<file path="config.mk">
export PLATFORM = asap7
export DESIGN_NAME = dmem_arbiter
export DESIGN_NICKNAME = d
export VERILOG_FILES = /design/src/rtl/dmem_ctrl_pkg.sv /design/src/rtl/dmem_load_ext.sv /design/src/rtl/dmem_arbiter.sv
export SDC_FILE = /design/constraint.sdc
export NUM_CORES = 1
export LEC_CHECK = 0
export ABC_CLOCK_PERIOD_IN_PS = 320
export BUFFER_PORTS_ARGS = -buffer_cell BUFx3_ASAP7_75t_R
export CORE_ASPECT_RATIO = 0.75
export CORE_MARGIN = 1
export CORE_UTILIZATION = 45
export CORNER = TC
export DETAILED_ROUTE_END_ITERATION = 12
export PLACE_DENSITY_LB_ADDON = 0.3
export REMOVE_ABC_BUFFERS = 1
export SKIP_LAST_GASP = 1
export SYNTH_ARGS = -nofsm -noshare
export SYNTH_HDL_FRONTEND = slang
export SYNTH_SLANG_ARGS = --single-unit
export TNS_END_PERCENT = 10
</file>
<file path="constraint.sdc">
# times in ps, capacitances in fF
create_clock -name clk_i -period 320 [get_ports clk_i]
set_input_delay 64 -clock clk_i [delete_from_list [all_inputs] [get_ports clk_i]]
set_output_delay 64 -clock clk_i [all_outputs]
set_load 2 [all_outputs]
</file>
<file path="src/rtl/dmem_ctrl_pkg.sv">
// Shared encodings for the data-memory arbiter: access sizes, memory DM_W codes
// and the sequencer state type.
package dmem_ctrl_pkg;

    localparam logic [1:0] SZ_BYTE = 2'b00;
    localparam logic [1:0] SZ_HALF = 2'b01;
    localparam logic [1:0] SZ_WORD = 2'b10;
    localparam logic [1:0] SZ_RSVD = 2'b11;

    localparam logic [1:0] DMW_READ = 2'b00;
    localparam logic [1:0] DMW_WORD = 2'b01;
    localparam logic [1:0] DMW_HALF = 2'b10;
    localparam logic [1:0] DMW_BYTE = 2'b11;

    typedef enum logic [1:0] {
        IDLE   = 2'b00,
        ACCESS = 2'b01,
        DONE   = 2'b10
    } state_e;

    // Memory write-strobe code for a store of the given size.
    function automatic logic [1:0] dmw_for_size(input logic [1:0] size);
        case (size)
            SZ_WORD: dmw_for_size = DMW_WORD;
            SZ_HALF: dmw_for_size = DMW_HALF;
            SZ_BYTE: dmw_for_size = DMW_BYTE;
            default: dmw_for_size = DMW_READ;
        endcase
    endfunction

endpackage

</file>
<file path="src/rtl/dmem_load_ext.sv">
// Sizes raw memory read data to byte/half/word and applies sign or zero extension.
module dmem_load_ext
    import dmem_ctrl_pkg::*;
(
    input  logic [1:0]  size_i,
    input  logic        sign_i,
    input  logic [31:0] raw_i,
    output logic [31:0] data_o
);

    always_comb begin
        data_o = raw_i;
        case (size_i)
            SZ_BYTE: data_o = {{24{sign_i & raw_i[7]}}, raw_i[7:0]};
            SZ_HALF: data_o = {{16{sign_i & raw_i[15]}}, raw_i[15:0]};
            default: data_o = raw_i;
        endcase
    end

endmodule

</file>
<file path="src/rtl/dmem_arbiter.sv">
// Two-port round-robin arbiter and IDLE/ACCESS/DONE sequencer in front of the
// byte-addressed data memory; every output is a register.
module dmem_arbiter
    import dmem_ctrl_pkg::*;
#(
    parameter int unsigned ADDR_W = 8
) (
    input  logic              clk_i,
    input  logic              rst_ni,

    input  logic              r0_req_i,
    input  logic              r0_we_i,
    input  logic [1:0]        r0_size_i,
    input  logic              r0_sign_i,
    input  logic [ADDR_W-1:0] r0_addr_i,
    input  logic [31:0]       r0_wdata_i,
    output logic              r0_gnt_o,
    output logic              r0_done_o,
    output logic              r0_err_o,
    output logic [31:0]       r0_rdata_o,

    input  logic              r1_req_i,
    input  logic              r1_we_i,
    input  logic [1:0]        r1_size_i,
    input  logic              r1_sign_i,
    input  logic [ADDR_W-1:0] r1_addr_i,
    input  logic [31:0]       r1_wdata_i,
    output logic              r1_gnt_o,
    output logic              r1_done_o,
    output logic              r1_err_o,
    output logic [31:0]       r1_rdata_o,

    output logic [ADDR_W-1:0] mem_addr_o,
    output logic [31:0]       mem_wdata_o,
    output logic [1:0]        mem_dm_w_o,
    input  logic [31:0]       mem_rdata_i
);

    localparam logic [ADDR_W-1:0] ADDR_TOP = '1;
    localparam logic [ADDR_W-1:0] WORD_MAX = ADDR_TOP - ADDR_W'(3);

    state_e            state_q;
    logic              ptr_q;
    logic              win_q;
    logic              we_q;
    logic [1:0]        size_q;
    logic              sign_q;
    logic              err_q;
    logic [1:0]        gnt_q;
    logic [1:0]        done_q;
    logic [1:0]        perr_q;
    logic [31:0]       r0_rdata_q;
    logic [31:0]       r1_rdata_q;
    logic [ADDR_W-1:0] mem_addr_q;
    logic [31:0]       mem_wdata_q;
    logic [1:0]        mem_dm_w_q;

    logic              pick1;
    logic              sel_we;
    logic [1:0]        sel_size;
    logic              sel_sign;
    logic [ADDR_W-1:0] sel_addr;
    logic [31:0]       sel_wdata;
    logic              sel_err;
    logic [31:0]       ext_data;

    // On a tie the port that was not granted last wins; ptr_q holds the last winner.
    always_comb begin
        if (r0_req_i && r1_req_i) begin
            pick1 = ~ptr_q;
        end else begin
            pick1 = r1_req_i;
        end
        sel_we    = pick1 ? r1_we_i    : r0_we_i;
        sel_size  = pick1 ? r1_size_i  : r0_size_i;
        sel_sign  = pick1 ? r1_sign_i  : r0_sign_i;
        sel_addr  = pick1 ? r1_addr_i  : r0_addr_i;
        sel_wdata = pick1 ? r1_wdata_i : r0_wdata_i;
        sel_err   = (sel_size == SZ_RSVD) ||
                    ((sel_size == SZ_WORD) && (sel_addr > WORD_MAX)) ||
                    ((sel_size == SZ_HALF) && (sel_addr == ADDR_TOP));
    end

    dmem_load_ext u_load_ext (
        .size_i (size_q),
        .sign_i (sign_q),
        .raw_i  (mem_rdata_i),
        .data_o (ext_data)
    );

    always_ff @(posedge clk_i or negedge rst_ni) begin
        if (!rst_ni) begin
            state_q     <= IDLE;
            ptr_q       <= 1'b1;
            win_q       <= 1'b0;
            we_q        <= 1'b0;
            size_q      <= SZ_BYTE;
            sign_q      <= 1'b0;
            err_q       <= 1'b0;
            gnt_q       <= 2'b00;
            done_q      <= 2'b00;
            perr_q      <= 2'b00;
            r0_rdata_q  <= '0;
            r1_rdata_q  <= '0;
            mem_addr_q  <= '0;
            mem_wdata_q <= '0;
            mem_dm_w_q  <= DMW_READ;
        end else begin
            case (state_q)
                IDLE: begin
                    if (r0_req_i || r1_req_i) begin
                        ptr_q       <= pick1;
                        win_q       <= pick1;
                        we_q        <= sel_we;
                        size_q      <= sel_size;
                        sign_q      <= sel_sign;
                        err_q       <= sel_err;
                        gnt_q       <= {pick1, ~pick1};
                        mem_addr_q  <= sel_addr;
                        mem_wdata_q <= sel_we ? sel_wdata : '0;
                        // A rejected store still spends ACCESS, but with no strobe.
                        mem_dm_w_q  <= (sel_we && !sel_err) ? dmw_for_size(sel_size)
                                                            : DMW_READ;
                        state_q     <= ACCESS;
                    end
                end
                ACCESS: begin
                    gnt_q       <= 2'b00;
                    mem_addr_q  <= '0;
                    mem_wdata_q <= '0;
                    mem_dm_w_q  <= DMW_READ;
                    done_q      <= {win_q, ~win_q};
                    perr_q      <= {win_q & err_q, ~win_q & err_q};
                    if (win_q) begin
                        r1_rdata_q <= (err_q || we_q) ? '0 : ext_data;
                    end else begin
                        r0_rdata_q <= (err_q || we_q) ? '0 : ext_data;
                    end
                    state_q     <= DONE;
                end
                DONE: begin
                    done_q     <= 2'b00;
                    perr_q     <= 2'b00;
                    r0_rdata_q <= '0;
                    r1_rdata_q <= '0;
                    state_q    <= IDLE;
                end
                default: state_q <= IDLE;
            endcase
        end
    end

    assign r0_gnt_o    = gnt_q[0];
    assign r1_gnt_o    = gnt_q[1];
    assign r0_done_o   = done_q[0];
    assign r1_done_o   = done_q[1];
    assign r0_err_o    = perr_q[0];
    assign r1_err_o    = perr_q[1];
    assign r0_rdata_o  = r0_rdata_q;
    assign r1_rdata_o  = r1_rdata_q;
    assign mem_addr_o  = mem_addr_q;
    assign mem_wdata_o = mem_wdata_q;
    assign mem_dm_w_o  = mem_dm_w_q;

endmodule

</file>
==> qor.yml, run 1 <==
yosys:
  synth_warnings: 1
  yosysSeqAreaShare: 0.503
  syn_area_per_cell_sq_um: 0.139
  netlist_area_sq_um: 91.3
  netlist_instances: 655
  ys_seq_elements: 121
  yosys.cell_types.count: 37
setup_path:
  crit_family: "compound AO/OA/AOI/OAI gates"
  critPathBufInv: 1
  start_kind: "flip-flop"
  cp-end-kind: "flip-flop"
  cpPeakStageDelay_ps: 81
  path_class: "flip-flop to flip-flop"
  worst-r2r-cell-count: 5
  reg2reg_from: "ptr_q"
  critPathRequiredTime_ps: 382
  r2r_slack_ps: 44
  crit_chain: "OA21x2 > BUFx6f > AND2x2 > AO21x1 > AO32x1"
  crit_arrival_ps: 338
  rr_endpoint: "mem_wdata_o[29]"
  cp_max_fo: 27
  cp_slowest_cell: "DFFASRHQNx1"
clock_tree:
  cts_resized: 0
  holdBufCountCts: 1
  postCtsSetupRepairBufs: 0
  cts-root-buf: "BUFx4"
  clock_sinks: 121
  clkLatencyLatePin_ps: 82
  cts_tree: "built"
  htree_levels: 4
  clkTransAtPathRegs_ps: 16
  cts_max_path_buffers: 2
  cts_inserted_buffers: 17
worst_hold_path:
  min-delay-path-class: "primary input to asynchronous set/reset pin"
power:
  finalPower_w: 0.00237
  p_leak_nw: 97.6
  irDropWorstVdd_mv: 7.83
  p_per_area_nw_per_um2: 19400
sta:
  tightestPinTransition_ps: 116
  min_period_ps: 276
  fmax_mhz: 3620
  setup_viol: 0
  timing.final.crit_share: 0.863
  relSlewSlack: 0.638
  hold_viol_final: 0
  rsz0062_at_grt: "false"
  fin_ws_ps: 43.7
  fin_skew_ps: 4.96
  setup-tns-final_ps: 0
  hold_ws_ps: 2.90
  drv_slew: 0
finish:
  num_antenna_cells: 0
  nets: 1130
  final_area_sq_um: 123
  n_fill_cell: 1119
  layout-drive-gt1-share: 0.452
  area_growth_pct: 34.2
placed_design:
  dp_slack_ps: 41.8
  routabilityCongestion: 0.553
  place_area_sq_um: 118
  io_buffers: 235
  dp_hpwl_mm: 1.67
global_route:
  gr-usage-all-layers: 0.103
  grt_start_max_net_pins: 51
  grt_pass1_vias: 6992
  gr-total-overflow: 0
  grt_pass1_wl_mm: 3.50
status:
  status: "finished clean"
die:
  io_pins: 236
  fp.dieW_microns: 18.4
  rows: 45
  initial_utilization: 0.458
  core_sq_um: 199
  dieArea_sq_um: 264
  fp.dieH_microns: 14.3
routing:
  drt_first_pass_iters: 4
  drt_iter0_drc: 129
  ant_nets: 0
  via_per_inst: 6.64
  vias: 7362
  drt-total-wl_mm: 2.25
  drc_errors: 0
  wire_per_inst_microns: 2.03
flow_run:
  maxCapViolations: 0
## worst reg2reg max path: stages, from the launching register on
cell and delay (ps):
DFFASRHQNx1 81, OA21x2 60, BUFx6f 39, AND2x2 38, AO21x1 15, AO32x1 24
## where the power goes
| group | internal, W | switching, W |
|---|---|---|
| clock | 0.000242 | 0.000207 |
| sequential | 0.000613 | 0.0000640 |
| combinational | 0.000600 | 0.000649 |
## Yosys cell counts, drive strengths merged
master / instances / share of area
OA21: 23 / 0.026
BUF: 41 / 0.043
AO21: 116 / 0.11
AND4: 2 / 0.0022
AND5: 1 / 0.0013
DFFASRHQN: 121 / 0.50
AO22: 11 / 0.017
AO32: 35 / 0.045
AO31: 1 / 0.0026
NAND3: 1 / 0.0018
NOR2: 5 / 0.0048
INV: 125 / 0.061
OAI22: 1 / 0.0016
NAND2: 4 / 0.0051
AOI21: 11 / 0.014
OAI21: 11 / 0.014
OR3: 2 / 0.0021
AND3: 22 / 0.023
OR4: 1 / 0.0011
AOI22: 1 / 0.0016
TIEHI: 1 / 0.00048
OA211: 6 / 0.0077
AO221: 1 / 0.0018
AND2: 110 / 0.11
OR2: 2 / 0.0019
## logic make-up after synthesis
logic type / synth area share
AO/OA/AOI/OAI: 0.245
buffers and inverters: 0.104
flip-flops: 0.503
other: 0.000479
AND/OR/NAND/NOR: 0.148
## per-stage QoR
step / utilization / instances
after CTS: 0.614 / 1108
after global placement: 0.590 / 1076
after global routing: 0.614 / 1108
after floorplan: - / 734
final: 0.614 / 1108
after detailed placement: 0.590 / 1076
## registers in the layout, indices dropped and copies added (netlist names)
register / flops
done_q: 2
err_q: 1
gnt_q: 2
mem_addr_o: 8
mem_dm_w_o: 2
mem_wdata_o: 32
perr_q: 2
ptr_q: 1
r0_rdata_o: 32
r1_rdata_o: 32
sign_q: 1
size_q: 2
state_q: 2
we_q: 1
win_q: 1
## metal layers
| layer | global-route usage | routed length, microns | up-vias |
|---|---|---|---|
| M1 | - | - | 2732 |
| M2 | 0.228 | 766 | 3857 |
| M3 | 0.200 | 1070 | 577 |
| M4 | 0.0351 | 259 | 196 |
| M5 | 0.0467 | 160 | 0 |
| M6 | 0 | 0 | 0 |
| M7 | 0 | 0 | - |
## cell usage in the layout, fill, tap and decap left out, types with 3 or more instances in the layout
cell,count
AND3x1,20
INVx4,4
DFFASRHQNx1,121
BUFx3,244
AO22x2,9
AO21x2,15
INVx6,3
INVx5,3
OA211x2,6
AO21x1,101
AND2x2,110
OAI21x1,11
INVx3,5
BUFx10,17
NOR2x1,5
AOI21x1,11
AO32x1,35
OA21x2,23
BUFx6f,7
INVx1,121
TIEHIx1,121
## how the worst max path moves through the flow
stage,startpoint,end,slack (ps),depth (start not counted)
floorplan,ptr_q,mem_dm_w_o[0],-74,4
global placement,r0_req_i,mem_dm_w_o[0],45,7
detailed placement,r1_req_i,mem_wdata_o[29],42,6
CTS,ptr_q,mem_dm_w_o[0],46,5
global route,ptr_q,mem_dm_w_o[0],36,5
finish,ptr_q,mem_wdata_o[29],44,5
## final cells by class
class | instances | area, sq um | share of cell area
Multi-Input combinational cell | 367 | 35.9 | 0.293
Inverter | 125 | 5.57 | 0.0455
Tap cell | 90 | 2.62 | 0.0214
Timing Repair Buffer | 253 | 22.6 | 0.185
Clock buffer | 18 | 3.44 | 0.0281
Tie cell | 121 | 5.29 | 0.0432
Clock inverter | 13 | 1.21 | 0.00988
Sequential cell | 121 | 45.9 | 0.374
(Power assumes the default switching activity.)
==> run 2: changes to the inputs <==
--- a/config.mk
+++ b/config.mk
@@ -13,6 +13,7 @@
 export CORNER = TC
 export DETAILED_ROUTE_END_ITERATION = 12
 export PLACE_DENSITY_LB_ADDON = 0.3
+export RECOVER_POWER = 50
 export REMOVE_ABC_BUFFERS = 1
 export SKIP_LAST_GASP = 1
 export SYNTH_ARGS = -nofsm -noshare
==> run 2 against run 1 <==
Net effect: setup slack worse by 12 ps; routed wire length is 0.22% higher; clock power hardly changed; register-to-register slack worse by 12 ps; via count is 0.31% lower; sequential share of layout area is 0.28 points higher; global-route usage stayed put; fmax is 4.0% lower; critical path type unchanged.
==> qor.yml, run 2 (same netlist as run 1, synthesis figures left out) <==
setup_path:
  crit_family: "buffers and inverters"
  crit_chain: "INVx1 > OR3x1 > INVx4 > BUFx10 > AO32x1"
  critPathRequiredTime_ps: 381
  cp-end-kind: "flip-flop"
  critPathBufInv: 3
  crit_arrival_ps: 349
  cp_max_fo: 27
  cp_slowest_cell: "DFFASRHQNx1"
  cpPeakStageDelay_ps: 75
  path_class: "flip-flop to flip-flop"
  start_kind: "flip-flop"
power:
  p_comb_frac: 0.520
  p_leak_nw: 94.9
  clock_power_share: 0.192
  p_per_area_nw_per_um2: 19300
  p_seq_frac: 0.288
  p_sw_frac: 0.390
  power.net_switching_w: 0.000916
  finalPower_w: 0.00235
  internal_power_w: 0.00143
  irDropWorstVdd_mv: 7.74
routing:
  ant_nets: 0
  via_per_inst: 6.62
  drc_errors: 0
  vias: 7339
  drt_iter0_drc: 125
  drt-total-wl_mm: 2.26
  wire_per_inst_microns: 2.04
  drt_first_pass_iters: 4
sta:
  fin_skew_ps: 4.80
  tightestPinTransition_ps: 233
  timing.final.crit_share: 0.900
  setup_viol: 0
  fmax_mhz: 3470
  hold_viol_final: 0
  drv_slew: 0
  min_period_ps: 288
  rsz0062_at_grt: "false"
  setup-tns-final_ps: 0
  relSlewSlack: 0.271
die:
  core_sq_um: 199
  initial_utilization: 0.458
  fp.dieW_microns: 18.4
  rows: 45
  fp.dieH_microns: 14.3
  io_pins: 236
  dieArea_sq_um: 264
finish:
  nets: 1130
  utilization: 0.610
  layout_common_cells: "BUFx3, INVx1, DFFASRHQNx1, TIEHIx1, AND2x2"
  num_antenna_cells: 0
  area_growth_pct: 33.2
  mostFrequentLayoutCell: "BUFx3"
  layout-drive-gt1-share: 0.449
clock_tree:
  cts_tree: "built"
  cts_resized: 0
  clkTransAtPathRegs_ps: 16
  cts-root-buf: "BUFx4"
  postCtsSetupRepairBufs: 0
  holdBufCountCts: 1
  clkLatencyLatePin_ps: 82
  htree_levels: 4
  cts_inserted_buffers: 17
  clock_sinks: 121
  cts_max_path_buffers: 2
global_route:
  gr-total-overflow: 0
  grt_start_max_net_pins: 51
  gr-usage-all-layers: 0.103
  grt_pass1_wl_mm: 3.50
  grt_pass1_vias: 6992
placed_design:
  dp_hpwl_mm: 1.67
  io_buffers: 235
  routabilityCongestion: 0.553
worst_hold_path:
  min-delay-path-class: "primary input to flip-flop"
flow_run:
  maxCapViolations: 0
status:
  status: "finished clean"
-- run 2: cell count changes in the layout (fill, tap and decap cells not counted) --
cell,before,now
BUFx2,2,51
BUFx3,244,197
BUFx6f,7,5
INVx1,121,122
INVx2,2,1
NAND2x1,2,3
NAND2x2,2,1
OR3x1,1,2
OR3x2,1,0
-- run 2: final cells by class --
class / count / area [sq um]
Inverter: 125 / 5.55
Sequential cell: 121 / 45.9
Tap cell: 90 / 2.62
Fill cell: 1150 / 77.9
Clock inverter: 13 / 1.21
Timing Repair Buffer: 253 / 21.8
Tie cell: 121 / 5.29
Clock buffer: 18 / 3.44
Multi-Input combinational cell: 367 / 35.8
-- run 2: worst min-delay path, stage by stage --
cell and delay, ps:
BUFx3 14, AND3x1 14, AO21x1 17
-- run 2: metal layers --
layer | track usage | up-vias | routed length, microns
M7 | 0 | - | 0
M6 | 0 | 0 | 0
M5 | 0.0467 | 0 | 159
M4 | 0.0351 | 188 | 245
M3 | 0.200 | 566 | 1070
M2 | 0.228 | 3853 | 787
M1 | - | 2732 | -
-- run 2: worst paths after layout --
kind	start	endpoint	slack (ps)	cells after the start
min in group asynchronous	rst_ni	r1_rdata_o[24]	13	2
max in group asynchronous	rst_ni	mem_wdata_o[29]	133	3
worst min-delay path	mem_rdata_i[6]	r0_rdata_o[6]	11	3
worst max-delay path	state_q[0]	mem_wdata_o[29]	32	5
worst max register to register	state_q[0]	mem_wdata_o[29]	32	5
worst min register to register	mem_dm_w_o[1]	mem_dm_w_o[1]	57	1
-- run 2: through the flow --
step / cells / cell area (sq um) / hold WS, ps / setup WS (ps)
2_1_floorplan: 734 / 92.6 / 37.3 / -73.9
3_3_place_gp: 1076 / 118 / 57.3 / 44.7
3_5_place_dp: 1076 / 118 / 57.6 / 41.8
4_1_cts: 1108 / 123 / 2.78 / 45.8
5_1_grt: 1108 / 122 / 6.24 / 24.4
6_report: 1108 / 122 / 11.4 / 32.2
-- run 2: power groups by stage --
| stage | Clock [W] | Sequential (W) | Combinational, W |
|---|---|---|---|
| CTS | 0.000454 | 0.000677 | 0.00126 |
| global placement | 0 | 0.000683 | 0.00125 |
| floorplan | 0 | 0.000677 | 0.000819 |
| detailed placement | 0 | 0.000685 | 0.00125 |
| global route | 0.000468 | 0.000683 | 0.00129 |
| finish | 0.000450 | 0.000676 | 0.00122 |
==> run 3: changes to the inputs <==
--- a/config.mk
+++ b/config.mk
@@ -5,12 +5,14 @@
 export SDC_FILE = /design/constraint.sdc
 export NUM_CORES = 1
 export LEC_CHECK = 0
+export ABC_AREA = 1
 export ABC_CLOCK_PERIOD_IN_PS = 320
 export BUFFER_PORTS_ARGS = -buffer_cell BUFx3_ASAP7_75t_R
 export CORE_ASPECT_RATIO = 0.75
 export CORE_MARGIN = 1
 export CORE_UTILIZATION = 45
 export CORNER = TC
+export CTS_CLUSTER_SIZE = 24
 export DETAILED_ROUTE_END_ITERATION = 12
 export PLACE_DENSITY_LB_ADDON = 0.3
 export RECOVER_POWER = 50
==> run 3 against run 2 <==
Net effect: sequential power grew 5.3%; total power grew 9.2%; critical path depth grew 1; count of clock-buffer cells in the layout grew 8; combinational power rose by 12%; fmax is 6.6% lower; synthesized cell count up 3.4%; clock skew up 0.35 ps; cell count rose by 3.0%; critical path type unchanged.
==> qor.yml, run 3 <==
die:
  io_pins: 236
  fp.dieW_microns: 18.6
  initial_utilization: 0.462
  dieArea_sq_um: 269
  core_sq_um: 201
  fp.dieH_microns: 14.5
  rows: 45
setup_path:
  r2r_slack_ps: 12
  worst-r2r-cell-count: 6
  critPathRequiredTime_ps: 380
  startpoint: "state_q[0]"
  crit_chain: "INVx2 > AND3x2 > NOR2x1 > BUFx2 > AND2x2 > AOI21x1"
  cp_slowest_cell: "DFFASRHQNx1"
  path_class: "flip-flop to flip-flop"
  crit_path_end: "r0_rdata_o[24]"
  crit_arrival_ps: 368
  cp_max_fo: 41
  cpPeakStageDelay_ps: 65
  reg2reg_from: "state_q[0]"
  rr_endpoint: "r0_rdata_o[24]"
  cp-end-kind: "flip-flop"
  start_kind: "flip-flop"
sta:
  fin_skew_ps: 5.15
  hold_ws_ps: 6.67
  rsz0062_at_grt: "false"
  tightestPinTransition_ps: 182
  relSlewSlack: 0.432
  fmax_mhz: 3250
  hold_viol_final: 0
  fin_ws_ps: 12.0
  drv_slew: 0
  timing.final.crit_share: 0.963
  setup_viol: 0
  min_period_ps: 308
yosys:
  syn_area_per_cell_sq_um: 0.138
  netlist_area_sq_um: 93.1
  ys.flop_type: "DFFASRHQNx1"
  netlist_top_cells_count: "INVx1, DFFASRHQNx1, AO21x1"
  yosysSeqAreaShare: 0.493
  yosysMostFrequentCell: "INVx1"
  synth_top_area_cell: "DFFASRHQNx1"
  netlist_instances: 677
  ys_seq_elements: 121
  yosys.cell_types.count: 27
  netlist.area_leader.share: 0.493
  synth_area_leaders: "DFFASRHQNx1, AO21x1, INVx1"
  async_flop_share: 1.00
  synth_warnings: 1
routing:
  via_per_inst: 6.34
  drt-total-wl_mm: 2.18
  vias: 7233
  ant_nets: 0
  dr_wl_m3_microns: 921
  dr_wl_m4_microns: 318
  wire_per_inst_microns: 1.91
  drc_errors: 0
  drt_iter0_drc: 152
  m2Wirelength_microns: 824
  drt_first_pass_iters: 4
global_route:
  grt_start_max_net_pins: 46
  gr-total-overflow: 0
  grt_pass1_vias: 6888
  grt_pass1_wl_mm: 3.47
  gr-usage-all-layers: 0.101
placed_design:
  dp_hpwl_mm: 1.70
  routabilityCongestion: 0.563
  dp_slack_ps: 4.85
  io_buffers: 235
clock_tree:
  postCtsSetupRepairBufs: 0
  clkTransAtPathRegs_ps: 14
  cts-root-buf: "BUFx4"
  cts_max_path_buffers: 2
  cts_tree: "built"
  htree_levels: 4
  clkLatencyLatePin_ps: 82
  clock_sinks: 121
  cts_inserted_buffers: 17
worst_hold_path:
  hp-start: "r1_sign_i"
  min-delay-path-class: "primary input to flip-flop"
finish:
  mostFrequentLayoutCell: "BUFx3"
  area_growth_pct: 34.6
  layout-drive-gt1-share: 0.379
  n_fill_cell: 1132
  num_antenna_cells: 0
  nets: 1163
  layout_common_cells: "BUFx3, INVx1, DFFASRHQNx1, TIEHIx1, AO21x1"
flow_run:
  maxCapViolations: 0
status:
  status: "finished clean"
power:
  p_leak_nw: 91.5
  irDropWorstVdd_mv: 11.3
  p_per_area_nw_per_um2: 20500
-- run 3: cell types whose count changed in the layout (fill, tap and decap cells not counted), sizes merged, moves of 15 or more --
cell / delta
AND2: -59
AO21: -19
AO22: +26
AO32: -29
AOI21: +25
BUF: +15
NAND2: +49
NOR2: +47
OA21: -21
-- run 3: final cells by class --
class	instances	area (sq um)	share of cell area
Timing Repair Buffer	260	22.3	0.178
Clock buffer	26	4.72	0.0377
Tie cell	121	5.29	0.0422
Inverter	141	6.30	0.0503
Clock inverter	5	0.379	0.00302
Sequential cell	121	45.9	0.366
Tap cell	90	2.62	0.0209
Multi-Input combinational cell	377	37.9	0.302
-- run 3: stage by stage --
step / cells / cell area, sq um / utilization / power, W / TNS (ps)
floorplan: 760 / 95.3 / - / 0.00166 / -4678
global placement: 1108 / 121 / 0.601 / 0.00211 / 0
detailed placement: 1108 / 121 / 0.601 / 0.00212 / 0
CTS: 1140 / 126 / 0.627 / 0.00261 / 0
global route: 1141 / 125 / 0.622 / 0.00267 / 0
finish: 1141 / 125 / 0.622 / 0.00256 / 0
-- run 3: power breakdown --
group / total (W) / internal [W] / switching [W]
sequential: 0.000712 / 0.000647 / 0.0000655
clock: 0.000484 / 0.000303 / 0.000181
combinational: 0.00137 / 0.000576 / 0.000792
total: 0.00256 / 0.00153 / 0.00104
-- run 3: worst min path at each step --
| stage | to | depth (start not counted) |
|---|---|---|
| after floorplan | ptr_q | 0 |
| after global placement | mem_addr_o[7] | 2 |
| after detailed placement | mem_addr_o[4] | 2 |
| after CTS | r1_rdata_o[21] | 2 |
| after global routing | sign_q | 2 |
| final | sign_q | 2 |
-- run 3: cells by family after synthesis --
kind of cell / after synthesis / synth area share
AO/OA/AOI/OAI: 196 / 0.226
AND/OR/NAND/NOR: 181 / 0.181
buffers and inverters: 178 / 0.100
flip-flops: 121 / 0.493
other: 1 / 0.000470
-- run 3: worst max-delay path: cells and delay by family (launching register included) --
family / cells / cell delay, ps
buf+inv: 2 / 79
flops: 1 / 65
compound gates: 1 / 13
simple gates: 3 / 106
-- run 3: metal layers --
metal  GRT usage  vias up  part of all wire
M1             -     2739                 -
M2         0.238     3860              0.38
M3         0.175      511              0.42
M4        0.0537      123              0.15
M5        0.0386        0             0.055
M6             0        0                 0
M7             0        -                 0
-- run 3: what timing repair did --
action                                 in CTS  in global routing
resized for setup                           0                  0
setup endpoints to repair                   0                  0
hold buffers                                1                  1
endpoints found under the hold margin      20                  2
